<file path="src/rtl/mem_wb_stage_hs.sv">
// MEM stage + MEM/WB register: req/ack data port, lane steering, load extension, flush, timeout abort.
// Latency 1 cycle + memory wait states (stall_out held meanwhile); MEM_MISALIGN_CHK_EN traps misaligned ops.
module mem_wb_stage_hs #(
  parameter int N       = 32,
  parameter int RA_W    = 5,
  parameter int TIMEOUT = 15
) (
  input  logic            clk,
  input  logic            rst,
  input  logic            exmem_valid,
  input  logic            exmem_regwrite,
  input  logic            exmem_memtoreg,
  input  logic            exmem_memread,
  input  logic            exmem_memwrite,
  input  logic [2:0]      exmem_funct3,
  input  logic [N-1:0]    exmem_alures,
  input  logic [N-1:0]    exmem_wdata,
  input  logic [RA_W-1:0] exmem_rdadd,
  input  logic            flush,
  output logic            mem_req,
  output logic            mem_we,
  output logic [N-1:0]    mem_addr,
  output logic [N-1:0]    mem_wdata,
  output logic [N/8-1:0]  mem_be,
  input  logic [N-1:0]    mem_rdata,
  input  logic            mem_ack,
  output logic            stall_out,
  output logic            mem_err,
  output logic            misalign,
  output logic            memwb_valid,
  output logic            memwb_regwrite,
  output logic            memwb_memtoreg,
  output logic [N-1:0]    memwb_rdata,
  output logic [N-1:0]    memwb_alures,
  output logic [RA_W-1:0] memwb_rdadd
);
  localparam int NB   = N / 8;
  localparam int OFFW = $clog2(NB);
  localparam int CW   = $clog2(TIMEOUT + 1);
  localparam logic [CW-1:0] TO_CNT = CW'(TIMEOUT);

  typedef enum logic {ST_IDLE, ST_WAIT} state_t;

  state_t        state, nextState;
  logic [CW-1:0] waitCnt, nextCnt;
  logic          dropFlag, nextDrop;

  logic            latMemread, latMemwrite, latRegwrite, latMemtoreg;
  logic [2:0]      latFunct3;
  logic [N-1:0]    latAlures, latWdata;
  logic [RA_W-1:0] latRdadd;

  logic            curMemread, curMemwrite, curRegwrite, curMemtoreg;
  logic [2:0]      curFunct3;
  logic [N-1:0]    curAlures, curWdata;
  logic [RA_W-1:0] curRdadd;

  logic [OFFW-1:0] rawOff, alignMask, effOff;
  logic [NB-1:0]   beRaw;
  logic [N-1:0]    shifted, lowMask, loadExt;
  logic            signBit, misalignHit, opNow;
  logic            reqInt, timeoutHit, misalignInt;

  logic            nValid, nRegwrite, nMemtoreg;
  logic [N-1:0]    nRdata, nAlures;
  logic [RA_W-1:0] nRdadd;

  // While waiting, the access is replayed from the latch so the bus stays stable
  // even if the upstream register is disturbed by a flush.
  always_comb begin
    if (state == ST_WAIT) begin
      curMemread  = latMemread;
      curMemwrite = latMemwrite;
      curRegwrite = latRegwrite;
      curMemtoreg = latMemtoreg;
      curFunct3   = latFunct3;
      curAlures   = latAlures;
      curWdata    = latWdata;
      curRdadd    = latRdadd;
    end else begin
      curMemread  = exmem_memread;
      curMemwrite = exmem_memwrite;
      curRegwrite = exmem_regwrite;
      curMemtoreg = exmem_memtoreg;
      curFunct3   = exmem_funct3;
      curAlures   = exmem_alures;
      curWdata    = exmem_wdata;
      curRdadd    = exmem_rdadd;
    end
  end

  always_comb begin
    rawOff = curAlures[OFFW-1:0];
    case (curFunct3[1:0])
      2'b00: begin
        alignMask = '0;
        beRaw     = NB'(1);
        lowMask   = N'(8'hFF);
      end
      2'b01: begin
        alignMask = OFFW'(1);
        beRaw     = NB'(3);
        lowMask   = N'(16'hFFFF);
      end
      2'b10: begin
        alignMask = OFFW'(3);
        beRaw     = NB'(4'hF);
        lowMask   = N'(32'hFFFF_FFFF);
      end
      default: begin
        alignMask = '1;
        beRaw     = '1;
        lowMask   = '1;
      end
    endcase
    effOff  = rawOff & ~alignMask;
    shifted = mem_rdata >> {effOff, 3'b000};
    case (curFunct3[1:0])
      2'b00:   signBit = shifted[7];
      2'b01:   signBit = shifted[15];
      2'b10:   signBit = shifted[31];
      default: signBit = shifted[N-1];
    endcase
    loadExt = (shifted & lowMask) | ({N{signBit & ~curFunct3[2]}} & ~lowMask);
  end

`ifdef MEM_MISALIGN_CHK_EN
  assign misalignHit = |(rawOff & alignMask);
`else
  assign misalignHit = 1'b0;
`endif

  assign opNow = exmem_valid & (exmem_memread | exmem_memwrite);

  always_comb begin
    nextState   = state;
    nextCnt     = waitCnt;
    nextDrop    = dropFlag;
    reqInt      = 1'b0;
    timeoutHit  = 1'b0;
    misalignInt = 1'b0;
    nValid      = 1'b0;
    nRegwrite   = 1'b0;
    nMemtoreg   = 1'b0;
    nRdata      = '0;
    nAlures     = '0;
    nRdadd      = '0;
    case (state)
      ST_IDLE: begin
        if (flush) begin
          nValid = 1'b0;
        end else if (opNow && misalignHit) begin
          misalignInt = 1'b1;
        end else if (opNow) begin
          reqInt = 1'b1;
          if (mem_ack) begin
            nValid    = 1'b1;
            nRegwrite = curRegwrite;
            nMemtoreg = curMemtoreg;
            nRdata    = curMemread ? loadExt : '0;
            nAlures   = curAlures;
            nRdadd    = curRdadd;
          end else begin
            nextState = ST_WAIT;
            nextCnt   = CW'(1);
          end
        end else begin
          nValid    = exmem_valid;
          nRegwrite = exmem_valid & exmem_regwrite;
          nMemtoreg = exmem_valid & exmem_memtoreg;
          nAlures   = exmem_alures;
          nRdadd    = exmem_rdadd;
        end
      end
      ST_WAIT: begin
        if (mem_ack) begin
          // A flush seen at any point of the wait turns the result into a bubble.
          reqInt    = 1'b1;
          nValid    = ~(dropFlag | flush);
          nRegwrite = ~(dropFlag | flush) & curRegwrite;
          nMemtoreg = ~(dropFlag | flush) & curMemtoreg;
          nRdata    = curMemread ? loadExt : '0;
          nAlures   = curAlures;
          nRdadd    = curRdadd;
          nextState = ST_IDLE;
          nextCnt   = '0;
          nextDrop  = 1'b0;
        end else if (waitCnt == TO_CNT) begin
          timeoutHit = 1'b1;
          nextState  = ST_IDLE;
          nextCnt    = '0;
          nextDrop   = 1'b0;
        end else begin
          reqInt   = 1'b1;
          nextCnt  = waitCnt + CW'(1);
          nextDrop = dropFlag | flush;
        end
      end
      default: nextState = ST_IDLE;
    endcase
  end

  always_ff @(posedge clk or posedge rst) begin
    if (rst) begin
      state    <= ST_IDLE;
      waitCnt  <= '0;
      dropFlag <= 1'b0;
    end else begin
      state    <= nextState;
      waitCnt  <= nextCnt;
      dropFlag <= nextDrop;
    end
  end

  always_ff @(posedge clk or posedge rst) begin
    if (rst) begin
      latMemread  <= 1'b0;
      latMemwrite <= 1'b0;
      latRegwrite <= 1'b0;
      latMemtoreg <= 1'b0;
      latFunct3   <= '0;
      latAlures   <= '0;
      latWdata    <= '0;
      latRdadd    <= '0;
    end else if (state == ST_IDLE) begin
      latMemread  <= exmem_memread;
      latMemwrite <= exmem_memwrite;
      latRegwrite <= exmem_regwrite;
      latMemtoreg <= exmem_memtoreg;
      latFunct3   <= exmem_funct3;
      latAlures   <= exmem_alures;
      latWdata    <= exmem_wdata;
      latRdadd    <= exmem_rdadd;
    end
  end

  always_ff @(posedge clk or posedge rst) begin
    if (rst) begin
      memwb_valid    <= 1'b0;
      memwb_regwrite <= 1'b0;
      memwb_memtoreg <= 1'b0;
      memwb_rdata    <= '0;
      memwb_alures   <= '0;
      memwb_rdadd    <= '0;
    end else begin
      memwb_valid    <= nValid;
      memwb_regwrite <= nRegwrite;
      memwb_memtoreg <= nMemtoreg;
      memwb_rdata    <= nRdata;
      memwb_alures   <= nAlures;
      memwb_rdadd    <= nRdadd;
    end
  end

  assign mem_req   = reqInt & ~rst;
  assign mem_we    = curMemwrite;
  assign mem_addr  = {curAlures[N-1:OFFW], {OFFW{1'b0}}};
  assign mem_wdata = curWdata << {effOff, 3'b000};
  assign mem_be    = beRaw << effOff;
  assign stall_out = mem_req & ~mem_ack;
  assign mem_err   = timeoutHit & ~rst;
  assign misalign  = misalignInt & ~rst;
endmodule

</file>
<file path="config.mk">
export PLATFORM = ihp-sg13g2
export DESIGN_NAME = mem_wb_stage_hs
export DESIGN_NICKNAME = d
export VERILOG_FILES = /design/src/rtl/mem_wb_stage_hs.sv
export SDC_FILE = /design/constraint.sdc
export NUM_CORES = 1
export LEC_CHECK = 0
export ABC_AREA = 1
export BUFFER_PORTS_ARGS = -buffer_cell sg13g2_buf_4
export CORE_MARGIN = 35
export CORE_UTILIZATION = 52
export DETAILED_ROUTE_END_ITERATION = 8
export PLACE_DENSITY = 0.82
export SLEW_MARGIN = 15
export SYNTH_ARGS = -nofsm -noshare
export SYNTH_HDL_FRONTEND = slang
export SYNTH_SLANG_ARGS = --single-unit
</file>
<file path="constraint.sdc">
create_clock -name clk -period 4.45 [get_ports clk]
set_input_delay 0.445 -clock clk [delete_from_list [all_inputs] [get_ports clk]]
set_output_delay 0.445 -clock clk [all_outputs]
set_load 0.1 [all_outputs]
</file>
# Word-level counts from Yosys, hierarchy flattened
# Index checks and enable logic that the tools add are counted.
# Widths: inputs -> output; s select.
# word_totals
ff_bits	154
latch_bits	0
ram_bits	0
rom_bits	0
inputBits	113
output_inout_bits	145
wordCells	111
memories	0
# classes
n_addsub	1
n_mul	0
div_mod_pow	0
n_lt_le_gt_ge	0
n_eq_ne	5
shift	3
n_mux	61
bitwise	22
reduce_logical	2
# ops
op	count
$mux 32	9
$pmux 32 s2	3
$and 32x32->32	2
$not 32->32	1
$or 32x32->32	1
$shl 32x5->32	1
$shr 32x5->32	1
$mux 1	29
$mux 4	5
$mux 5	4
$pmux 4 s2	2
$pmux 1 s2	6
$pmux 5 s2	1
$and 1x1->1	9
$ne 2x2->1 const B	3
$not 1->1	5
$add 4x1->4 const B	1
$eq 4x4->1 const B	1
$pmux 2 s2	1
$shl 4x2->4	1
$mux 3	1
$reduce_and 3->1	1
$and 2x2->2	1
$eq 2x1->1 const B	1
3 further kinds	4

# Logic depth before layout (Yosys ltp)
# Gate-level depths: netlist of run 1.
# depth
depth_word	15
mapped_depth	16
mapped_depth_nobuf	12

# Worst setup path after synthesis of run 1
# Ideal clock, no wire load.
# synth_timing
kind	input to output
from	input port rst
to	output port stall_out
arrival_ns	4.017
t_required_ns	4.005
slack_ns	-0.012
path_stages	3
path_buffers	0
cell_sequence	inv_1 > nand2_1 > nor3_1
# synth_via
elab_chain_len	3
# synth_rtl
element	line_no	text
from (decl)	9	input logic rst,
$not 1->1	--	
$and 1x1->1	255	assign mem_req = reqInt & ~rst;
$and 1x1->1	260	assign stall_out = mem_req & ~mem_ack;
to (decl)	27	output logic stall_out,
# Every way passes these cells.

# Worst setup path in the final report of run 1
# layout_timing
from	register state
to	output port mem_wdata[31]
# layout_via
elab_chain_len	6
word_cells_on_any_way	9
classes_between	eq/ne (1); shift (1); mux (4); bitwise (2); reduce/logical (1)
# layout_rtl
element	line_no	text
from (decl)	44	state_t state, nextState;
from (signal assigned)	209	state <= nextState;
$mux 3	71	if (state == ST_WAIT) begin
$eq 2x1->1 / $logic_not 2->1 (equally long branches)	94	case (curFunct3[1:0])
$pmux 2 s2	94	
$not 2->2	116	effOff = rawOff & ~alignMask;
$and 2x2->2	116	
$shl 32x5->32 *	258	assign mem_wdata = curWdata << {effOff, 3'b000};
to (decl)	23	output logic [N-1:0] mem_wdata,
# Mark *: on every way between the ends. The rest lies on a longest branch, timed or not.

==> out/summary.md, run 1 <==
The sum of Metal3 wire segment lengths after detailed routing was 18200 um. The vertical extent of the die was 231 um; the largest fanout on the critical path was 8. Sorting the synthesized cells by area gives the leading types as dfrbpq_1 56%, a21oi_1 6.2%, nor2_1 5.2%, nand2b_1 5.1%, mux2_1 4.7%.

Max-fanout violation count: 1. The floorplan step defined a core boundary enclosing 25000 um2. The run gives 53600 um as the global-route wire length before repair.

Wire segments on Metal4 add up to 612 um in the final route. The tree built by TritonCTS fans out to 154 sinks. Summed over all layers, the global routing overflow is 0. In this run the number of H-tree levels came out at 5. The tools report the count of vias placed by the detailed router as 6578. The post-synthesis instance total was 836; the largest net degree at the start of global routing was 17. For this run, the post-layout net count is 1261. The slew at the pin closest to its max-slew limit is 0.354 ns. The library cells used most frequently in the layout, excluding fill and tap cells, are 254 x buf_4, 154 x dfrbpq_1, 97 x nor2_1. The tools report the kind of end point of the critical path as a primary output. The post-route DRC violation count came out at 0. For this design, the CTS-stage hold fixing added 0 buffers. The worst hold margin was 0.259 ns. TritonCTS built the clock tree. The logs give 0.558 uW for the static leakage and 0.542 for the initial standard-cell utilization of the core. 258 I/O pins were placed. The tools report the count of pins over their slew limit as 0. In the final routing, the length of wire on Metal2 measures 18000 um.

Fraction of final layout cells with drive strength greater than 1: 0.280. The logs give 6878 for the number of global-route vias before repair and 0 for the number of maximum-capacitance constraint violations. Once routing completed, OpenROAD measured the worst setup slack at 1.56 ns. Tap insertion was completed with 0 tapcells.

The detailed-route vias per instance came out at 5.71. After floorplanning, the core was divided into 41 placement rows. Power spread over the standard cell area amounts to 477 nW/um2.

The mapped netlist covers 13500 um2. Setup violations remaining at the end of the flow were counted as 0. The multi-input combinational cell area was 4810 um2; the average detailed-routed wire length per instance was 31.9 um.

For the global-route usage over all layers, the log shows 0.0890. After synthesis the netlist holds a flip-flop and latch count of 154. For the worst setup path, the data required time is 4.01 ns. The wire-length estimate of the detail-placed layout is 29900 um. Prior to clock tree synthesis, the placed netlist has a worst setup slack of 1.97 ns.

The worst-case IR drop observed on VDD is 6.11 mV. For the iteration-0 DRC count of the detailed router, the log shows 340. Post-synthesis sequential area ratio: 0.557. The run gives 3 as the number of buffers on the longest clock path. The synthesized netlist contains 25 unique library cells.

Data arrives at the worst endpoint at 2.44 ns. The tools report the clock network latency to the later pin of the worst-skew pair as 0.37 ns. Gates resized during post-CTS repair numbered 0. Setup total negative slack on the finished layout was measured at 0 ns. The worst setup path is of the register to primary output kind. The number of clock buffers added by TritonCTS is 49.

The smallest clock period supported by the final layout is computed as 2.89 ns. The root buffer cell chosen for the clock tree is buf_8. The tools report the die area as 53600 um2. The number of antenna-violating nets in the routed design came out at 0. The final reports fail on max-fanout violations. The number of endpoints with negative hold slack in the final report came out at 0. The library cell used most frequently in the layout, excluding fill and tap cells, is buf_4. dfrbpq_1 takes more of the synthesized area than any other cell. After clock tree synthesis, the setup repair step added 0 buffers.

The width of the chip is 231 um, and the average instance area after synthesis is 16.2 um2. The run gives 0 as the initial antenna violation count. The run finished, with violations left. The run gives 0 as the number of antenna diodes.

In the final layout, flip-flops and latches occupy 7540 um2. Count of buffers from port buffering: 254. The area added between synthesis and finish came out at 38.1%. The worst hold path belongs to the class input port to register. Fill cells in the final layout number 1088. Summed over all layers, the routed wires come to 36800 um. The first TritonRoute pass finished after 5 iterations. The congestion estimate from routability-driven global placement came to 0.610.

Startpoint type of the worst setup path: a register. The worst max-slew margin expressed relative to the limit came out at 0.859. Based on the critical path, the design can be clocked at up to 347 MHz.

Clock-pin slew was measured on the worst setup and hold paths at 0.03 ns. The number of synthesis warnings is 1, and the proportion of netlist area held by the largest area contributor is 0.557. Setup repair after global routing left no endpoint under its margin. The share of the clock period used by the worst path is 0.649. On the final layout, the worst clock skew is 0.00718 ns.
==> cell usage after synthesis <==
cell type,count
a21oi_1,92
a21oi_2,10
a221oi_1,2
a22oi_1,10
and2_1,1
buf_1,76
buf_16,1
buf_2,9
buf_4,2
buf_8,3
dfrbpq_1,154
inv_1,71
inv_2,2
inv_4,1
mux2_1,35
nand2_1,61
nand2_2,4
nand2b_1,76
nand3_1,22
nand3b_1,1
nor2_1,97
nor2_2,1
nor3_1,41
o21ai_1,63
tielo,1
==> critical path: stages, from the launching register on <==
cell,delay [ns]
dfrbpq_1,0.23
buf_1,0.17
buf_1,0.19
nor2_1,0.07
nand2b_1,0.12
nor2_1,0.21
buf_1,0.20
buf_1,0.18
buf_1,0.18
buf_1,0.17
a21oi_1,0.06
a22oi_1,0.10
buf_4,0.20
==> report_power, final <==
part | total, uW | switching [uW] | internal (uW)
clock | 1540 | 466 | 1070
sequential | 2720 | 101 | 2620
combinational | 4670 | 3460 | 1210
==> layer usage <==
layer,GRT usage,share of wire,vias up
Metal1,-,-,3445
Metal2,0.201,0.49,3035
Metal3,0.159,0.49,98
Metal4,0,0.017,0
Metal5,0,0,-
==> per-stage QoR <==
step	area (um2)	power, uW	utilization	cells
5_1_grt	18700	9270	0.748	1152
3_5_place_dp	17200	7390	0.687	1097
6_report	18700	8920	0.748	1152
4_1_cts	18700	8960	0.748	1152
2_1_floorplan	13600	6170	-	838
3_3_place_gp	17200	7340	0.687	1097
==> sequential cells by signal (all words and copies together), names as in the netlist <==
register	cells
latAlures	32
memwb_valid	1
memwb_memtoreg	1
latWdata	32
memwb_regwrite	1
memwb_rdadd	5
state	1
latRdadd	5
latFunct3	3
waitCnt	4
latMemread	1
dropFlag	1
memwb_rdata	32
latMemtoreg	1
memwb_alures	32
latRegwrite	1
latMemwrite	1
==> kinds of logic (layout without fill, tap and decap cells) <==
family,Yosys count,after routing,share of synthesized area
and+or+nand+nor,304,304,0.183
AOI/OAI and AO/OA,177,177,0.125
buffers and inverters,165,479,0.0878
DFF,154,154,0.557
muxes,35,35,0.0469
other,1,3,0.000536
==> final timing paths <==
path	slack [ns]	from	end	cells after the start
max	1.56	state	mem_wdata[31]	12
min	0.26	flush	memwb_alures[0]	2
max reg2reg	2.16	state	memwb_rdata[22]	16
min reg2reg	0.30	dropFlag	dropFlag	2
max in group asynchronous	3.10	rst	latWdata[24]	6
min in group asynchronous	0.34	rst	latAlures[14]	2
==> cell type report <==
class / instances / share of cell area
Clock buffer: 49 / 0.0804
Clock inverter: 6 / 0.00175
Inverter: 74 / 0.0221
Multi-Input combinational cell: 516 / 0.257
Sequential cell: 154 / 0.403
Tie cell: 3 / 0.00116
Timing Repair Buffer: 350 / 0.234
No activity file was read; power rests on OpenSTA's default activity.
==> inputs of run 2 (changes only) <==
clock period = 2.95 ns   (was 4.45 ns; I/O delays follow)
==> run 2 against run 1 <==
Compared with the run above:
- the run still ends with max-fanout violations unresolved
- global-route usage grew 0.098 points
- critical endpoint is now mem_wdata[28]
- clock skew grew 0.0059 ns
- sequential cell count unchanged
- largest cell class unchanged
- critical path depth rose by 2
- combinational power up 51%
- worst hold slack worse by 0.16 ns
- register-to-register slack lost 1.2 ns
- first-iteration DRC count is 9.7% lower
- routed wire length rose by 1.7%
- via count up 0.68%
==> out/summary.md, run 2 (same netlist as run 1, synthesis figures left out) <==
The count of clock tree sinks came out at 154 (unchanged). The logs give 0 (unchanged) for the count of pins over their slew limit and 0 (unchanged) for the number of tap cells added at floorplan. The tools report the number of cells upsized or downsized after cts as 0 (unchanged).

The final setup skew was 0.0130 ns (+0.00586 ns). The H-tree depth reported by CTS is 5 (unchanged). The cell sitting at the root of the clock tree is a buf_8. The detailed-route vias per instance was 5.72 (+0.16%). Based on the critical path, the design can be clocked at up to 377 MHz.

Final count of negative-setup-slack endpoints: 0 (unchanged). STA classifies the critical path endpoint as a primary output. The tools report the floorplan core area as 25000 um2 (unchanged). The run finished, with violations left. The library cells used most frequently in the layout, excluding fill and tap cells, are 254 x buf_4, 154 x dfrbpq_1, 102 x buf_1. The overall routed net length is 37400 um (+1.7%).

The overall power of the completed layout is 13500 uW (+51%). The logs give 0.38 ns (about the same) for the clock network latency to the later pin of the worst-skew pair and 0.566 uW (+1.4%) for the static leakage. The largest net degree at the start of global routing is 17 (unchanged). The path class of the tightest hold or removal check is input port to register. The tools report the count of hold buffers inserted by post-cts repair as 0 (unchanged).

For the iteration-0 DRC count of the detailed router, the log shows 307 (-9.7%). Required time of the worst setup path: 2.65 ns (-1.36 ns). The area added between synthesis and finish was 38.4%.

The multi-input combinational cell area is 4810 um2 (unchanged), and the width of the chip is 231 um (unchanged). The post-layout utilization of the core was 0.750 (+0.00174). The routed length on Metal4 is 684 um (+12%), and the estimated wirelength of the detail-placed design is 30000 um (+0.54%). The vertical extent of the die was 231 um (unchanged). TritonCTS built the clock tree. Share of the clock period used by the worst path: 0.898. The count of TritonRoute iterations in the first routing pass came out at 4 (-1). For the number of core rows, the log shows 41 (unchanged). STA classifies the critical path startpoint as a register. The total area of sequential cells is 7540 um2 (unchanged), and the number of maximum-capacitance constraint violations is 0 (unchanged). The largest fanout on the critical path is 8 (unchanged). The maximum vdd ir drop is 15.4 mV (+150%), and the count of vias placed by the detailed router is 6623 (+0.68%). The most common cell after layout, fill and taps aside was buf_4. The weighted congestion reported at the end of routability-driven placement is 0.604 (-0.97%). Count of buffers from port buffering: 254 (unchanged). Sum of Metal3 wire segment lengths after detailed routing: 18400 um (+1.5%).

The run gives 3 (unchanged) as the number of buffers on the longest clock path. The worst setup path is of the register to primary output kind. The tools report the worst max-slew margin expressed relative to the limit as 0.843 (-0.0161). Sum of negative setup slack: 0 ns (unchanged). The post-route DRC violation count was 0 (unchanged); the power density over the cells was 720 nW/um2 (+51%). The slew at the pin closest to its max-slew limit works out to 0.395 ns (+0.0403 ns). The number of buffers inserted during clock tree synthesis is 49 (unchanged), and the average detailed-routed wire length per instance is 32.3 um (+1.2%).

The worst hold margin was 0.100 ns (-0.159 ns); the time the final worst path needs with I/O delays and setup was 2.65 ns. The tools report the die area as 53600 um2 (unchanged). For the number of endpoints with negative hold slack in the final report, the log shows 0 (unchanged). The tools report the number of antenna diodes as 0 (unchanged). The final-stage net count is 1267 (+0.48%), and the global-route congestion overflow total is 0 (unchanged). The tools report the count of buffers added by post-CTS timing repair for setup as 0 (unchanged).

The number of global-route vias before repair was 6971 (+1.4%); the clock-pin slew of the registers on the worst-case setup and hold paths was 0.03 ns (about the same). The number of primary I/O pins came out at 258 (unchanged). Global-route wire length before repair: 54300 um (+1.2%). Initial antenna violation count: 0 (unchanged). Worst endpoint data arrival time: 2.35 ns (-0.09 ns). Sum of routed wire segments on Metal2: 18300 um (+1.6%). The final reports fail on max-fanout violations. The tools report the max-fanout violation count as 1 (unchanged). The logs give 0.542 (unchanged) for the initial standard-cell utilization of the core and 0.0900 (+0.000984) for the global-route usage over all layers. The fraction of final layout cells with drive strength greater than 1 works out to 0.278 (-0.00145). The run gives 1057 (-2.8%) as the count of fill cells added during filler insertion. The number of antenna-violating nets in the routed design came out at 0 (unchanged). Setup repair after global routing left no endpoint under its margin.
[run 2: changes by cell type in the layout (fill, tap and decap cells not counted)]
cell   previous run  this run
buf_1            96       102
[run 2: critical path, cell delays in order (launching register included)]
cell and delay, ns:
dfrbpq_1 0.20, buf_1 0.13, buf_1 0.14, nand2_1 0.08, nand2_2 0.07, nor2_2 0.13, nand2_2 0.18, buf_1 0.16
buf_1 0.13, buf_1 0.13, buf_1 0.15, nand2_1 0.06, o21ai_1 0.10, a22oi_1 0.12, buf_4 0.20
[run 2: layout make-up]
cell class	count	area share
Clock buffer	49	0.0802
Clock inverter	6	0.00174
Inverter	74	0.0221
Multi-Input combinational cell	516	0.256
Sequential cell	154	0.402
Tie cell	3	0.00116
Timing Repair Buffer	356	0.236
[run 2: report_power, final]
group | total [uW] | internal, uW | switching (uW)
Clock | 2330 | 1610 | 720
Combinational | 7050 | 1830 | 5220
Sequential | 4110 | 3950 | 157
Total | 13500 | 7390 | 6100
[run 2: path summary, 6_finish.rpt]
path                          start               end  slack [ns]  depth (start not counted)
setup reg to reg              state   memwb_rdata[13]        0.93                         15
hold / removal                flush   memwb_alures[0]        0.10                          2
hold reg to reg            dropFlag          dropFlag        0.30                          2
max in group asynchronous       rst       latWdata[5]        1.80                          6
min in group asynchronous       rst  memwb_alures[30]        0.19                          2
setup / recovery              state     mem_wdata[28]        0.30                         14
[run 2: layer usage]
layer   track usage  part of all wire  up-vias
Metal1            -                 -     3453
Metal2        0.204              0.49     3026
Metal3        0.160              0.49      144
Metal4            0             0.018        0
Metal5            0                 0        -
[run 2: through the flow]
| stage | std cells | setup slack (ns) | area (um2) |
|---|---|---|---|
| 5_1_grt | 1158 | 0.151 | 18800 |
| 6_report | 1158 | 0.300 | 18800 |
| 2_1_floorplan | 838 | 0.0156 | 13600 |
| 3_5_place_dp | 1103 | 0.771 | 17200 |
| 4_1_cts | 1158 | 0.340 | 18800 |
| 3_3_place_gp | 1103 | 0.869 | 17200 |
==> inputs of run 3 (changes only) <==
--- a/constraint.sdc
+++ b/constraint.sdc
@@ -3,2 +3,2 @@
 set_output_delay 0.295 -clock clk [all_outputs]
-set_load 0.1 [all_outputs]
+set_load 0.005 [all_outputs]
==> run 3 against run 2 <==
Compared with the run above:
- non-clock buffer count fell by 3
- sequential cell count is the same
- sequential share of layout area is essentially flat
- clock skew shrank 0.0078 ns
- the flow still finishes with violations (max-fanout violations)
- final cell count decreased by 0.26%
- register-to-register slack worse by 0.11 ns
- clock power hardly changed
==> out/summary.md, run 3 (same netlist as run 1, synthesis figures left out) <==
The count of buffers from port buffering works out to 254 (unchanged). For the worst endpoint data arrival time, the log shows 2.24 ns (-0.11 ns). The tools report the number of cells upsized or downsized after cts as 0 (unchanged).

The tools report the highest clock rate as 394 MHz (+4.4%). Critical path class: register to primary output. The logs give 0.00529 ns (-0.00775 ns) for the final setup skew and 0 (unchanged) for the number of endpoints with negative hold slack in the final report. The max-fanout violation count was 1 (unchanged). The global-route usage over all layers was 0.0908 (+0.000791); the detailed-route vias per instance was 5.80 (+1.4%). TritonCTS built the clock tree. The number of buffers and inverters on the critical path is 5 (-2), and the average detailed-routed wire length per instance is 32.8 um (+1.4%). The global-route congestion overflow total is 0 (unchanged), and the number of primary I/O pins is 258 (unchanged). The time the final worst path needs with I/O delays and setup is 2.54 ns (-0.111 ns), and the number of global-route vias before repair is 6889 (-1.2%).

The sum of negative setup slack is 0 ns (unchanged). Final cell count without fillers: 1155 (-0.26%). The number of tap cells added at floorplan was 0 (unchanged); the count of TritonRoute iterations in the first routing pass was 4 (unchanged).

The worst-case setup slack after placement is 0.799 ns (+0.0289 ns). The category of cells accounting for the largest share of critical-path delay is buffers and inverters. Setup repair after global routing left no endpoint under its margin. For the H-tree depth reported by CTS, the log shows 5 (unchanged).

The share of the clock period used by the worst path came out at 0.860 (-0.0378). Number of cells in the design after placement: 1100 (-0.27%). The tree is rooted in a buf_8. The run gives 0 (unchanged) as the number of maximum-capacitance constraint violations. The logs give 0 (unchanged) for the count of pins over their slew limit and 37800 um (+1.1%) for the overall routed net length.

The run gives 0 (unchanged) as the number of antenna-violating nets in the routed design. The number of buffers inserted during clock tree synthesis was 49 (unchanged). The estimated wirelength of the detail-placed design came out at 30600 um (+1.7%). The tools report the count of vias placed by the detailed router as 6699 (+1.1%). The run gives 0.412 ns (+0.111 ns) as the post-layout worst setup margin. The run gives 0 (unchanged) as the initial antenna violation count. Walking the worst path, the cells encountered are buf_1, buf_1, nand2_1, nand2_2, nor2_2, nand2_2, buf_1, nand2_1, buf_1, o21ai_1, buf_4.

The library cells used most frequently in the layout, excluding fill and tap cells, are 254 x buf_4, 154 x dfrbpq_1, 99 x buf_1. The final reports fail on max-fanout violations. The placed instance area is 17200 um2 (-0.13%), and the number of buffers on the longest clock path is 3 (unchanged). The iteration-0 DRC count of the detailed router is 298 (-2.9%), and the count of buffers added by post-CTS timing repair for setup is 0 (unchanged).

For the static leakage, the log shows 0.565 uW (-0.13%). The tightest min-delay check is of the input port to register type. The stage delay of the slowest cell on the critical path works out to 0.25 ns (+0.05 ns). For the cell area after layout, the log shows 18700 um2 (-0.12%).

The count of fill cells added during filler insertion was 1068 (+1.0%). The run gives 4810 um2 (unchanged) as the multi-input combinational cell area. The kind of end point of the critical path is a primary output.

The weighted congestion reported at the end of routability-driven placement is 0.609 (+0.74%), and the slew at the pin closest to its max-slew limit is 0.493 ns (+0.0984 ns). The count of clock tree sinks came out at 154 (unchanged). For the floorplan core area, the log shows 25000 um2 (unchanged). The number of core rows is 41 (unchanged), and the width of the chip is 231 um (unchanged). The worst hold margin is 0.111 ns (+0.0109 ns).

Post-route DRC violation count: 0 (unchanged). The number of antenna diodes is 0 (unchanged). The run gives 7540 um2 (unchanged) as the total area of sequential cells. From synthesis to final layout, the design area changed by 38.2%.

The vertical extent of the die works out to 231 um (unchanged). Cell repeated most along the worst path: buf_1. The maximum vdd ir drop was 6.67 mV (-57%). The flow ran to the end, but the final reports show violations.

The worst max-slew margin expressed relative to the limit came out at 0.803 (-0.0392). The startpoint type of the worst setup path was a register. The power density over the cells is 540 nW/um2 (-25%).

The largest net degree at the start of global routing came out at 17 (unchanged). The largest fanout on the critical path was 8 (unchanged); the clock network latency to the later pin of the worst-skew pair was 0.37 ns (about the same). The logs give 1264 (-0.24%) for the final-stage net count and 0 (unchanged) for the count of hold buffers inserted by post-cts repair. The die area was 53600 um2 (unchanged); the initial standard-cell utilization of the core was 0.542 (unchanged). The most common cell after layout, fill and taps aside was buf_4.

The required time of the worst setup path was 2.65 ns (about the same); the final count of negative-setup-slack endpoints was 0 (unchanged). Global-route wire length before repair: 54500 um (+0.42%). The fraction of final layout cells with drive strength greater than 1 is 0.279 (+0.000722). The clock-pin slew of the registers on the worst-case setup and hold paths was 0.02 ns (about the same). The slowest stage of the critical path belongs to the cell nand2_1.
run 3: power breakdown:
part	internal (uW)	switching [uW]	total, uW
Sequential	3950	155	4110
Clock	1610	708	2320
Combinational	1750	1940	3690
run 3: layout make-up:
class | count | area share
tie | 3 | 0.00116
clock inverter | 6 | 0.00174
timing repair buffer | 353 | 0.235
clock buffer | 49 | 0.0803
sequential | 154 | 0.403
multi-input combinational | 516 | 0.257
inverter | 74 | 0.0221
run 3: final timing paths:
check | start | to | slack, ns | cells after the start
max in group asynchronous | rst | memwb_rdata[18] | 1.87 | 6
hold reg to reg | waitCnt[1] | waitCnt[1] | 0.30 | 2
setup reg to reg | state | memwb_rdata[10] | 0.82 | 15
hold / removal | flush | memwb_alures[0] | 0.11 | 2
setup / recovery | state | mem_wdata[22] | 0.41 | 11
min in group asynchronous | rst | memwb_alures[21] | 0.39 | 3
run 3: through the flow:
| step | util | total power (uW) |
|---|---|---|
| after CTS | 0.749 | 10200 |
| after detailed placement | 0.688 | 7780 |
| final | 0.749 | 10100 |
| after global routing | 0.749 | 10600 |
| after floorplan | - | 5990 |
| after global placement | 0.688 | 7690 |
run 3: per-layer routing:
layer   vias up  track usage  wire (um)
Metal1     3446            -          -
Metal2     3127        0.209      18900
Metal3      124        0.158      18300
Metal4        2     0.000948        638
Metal5        -            0          0
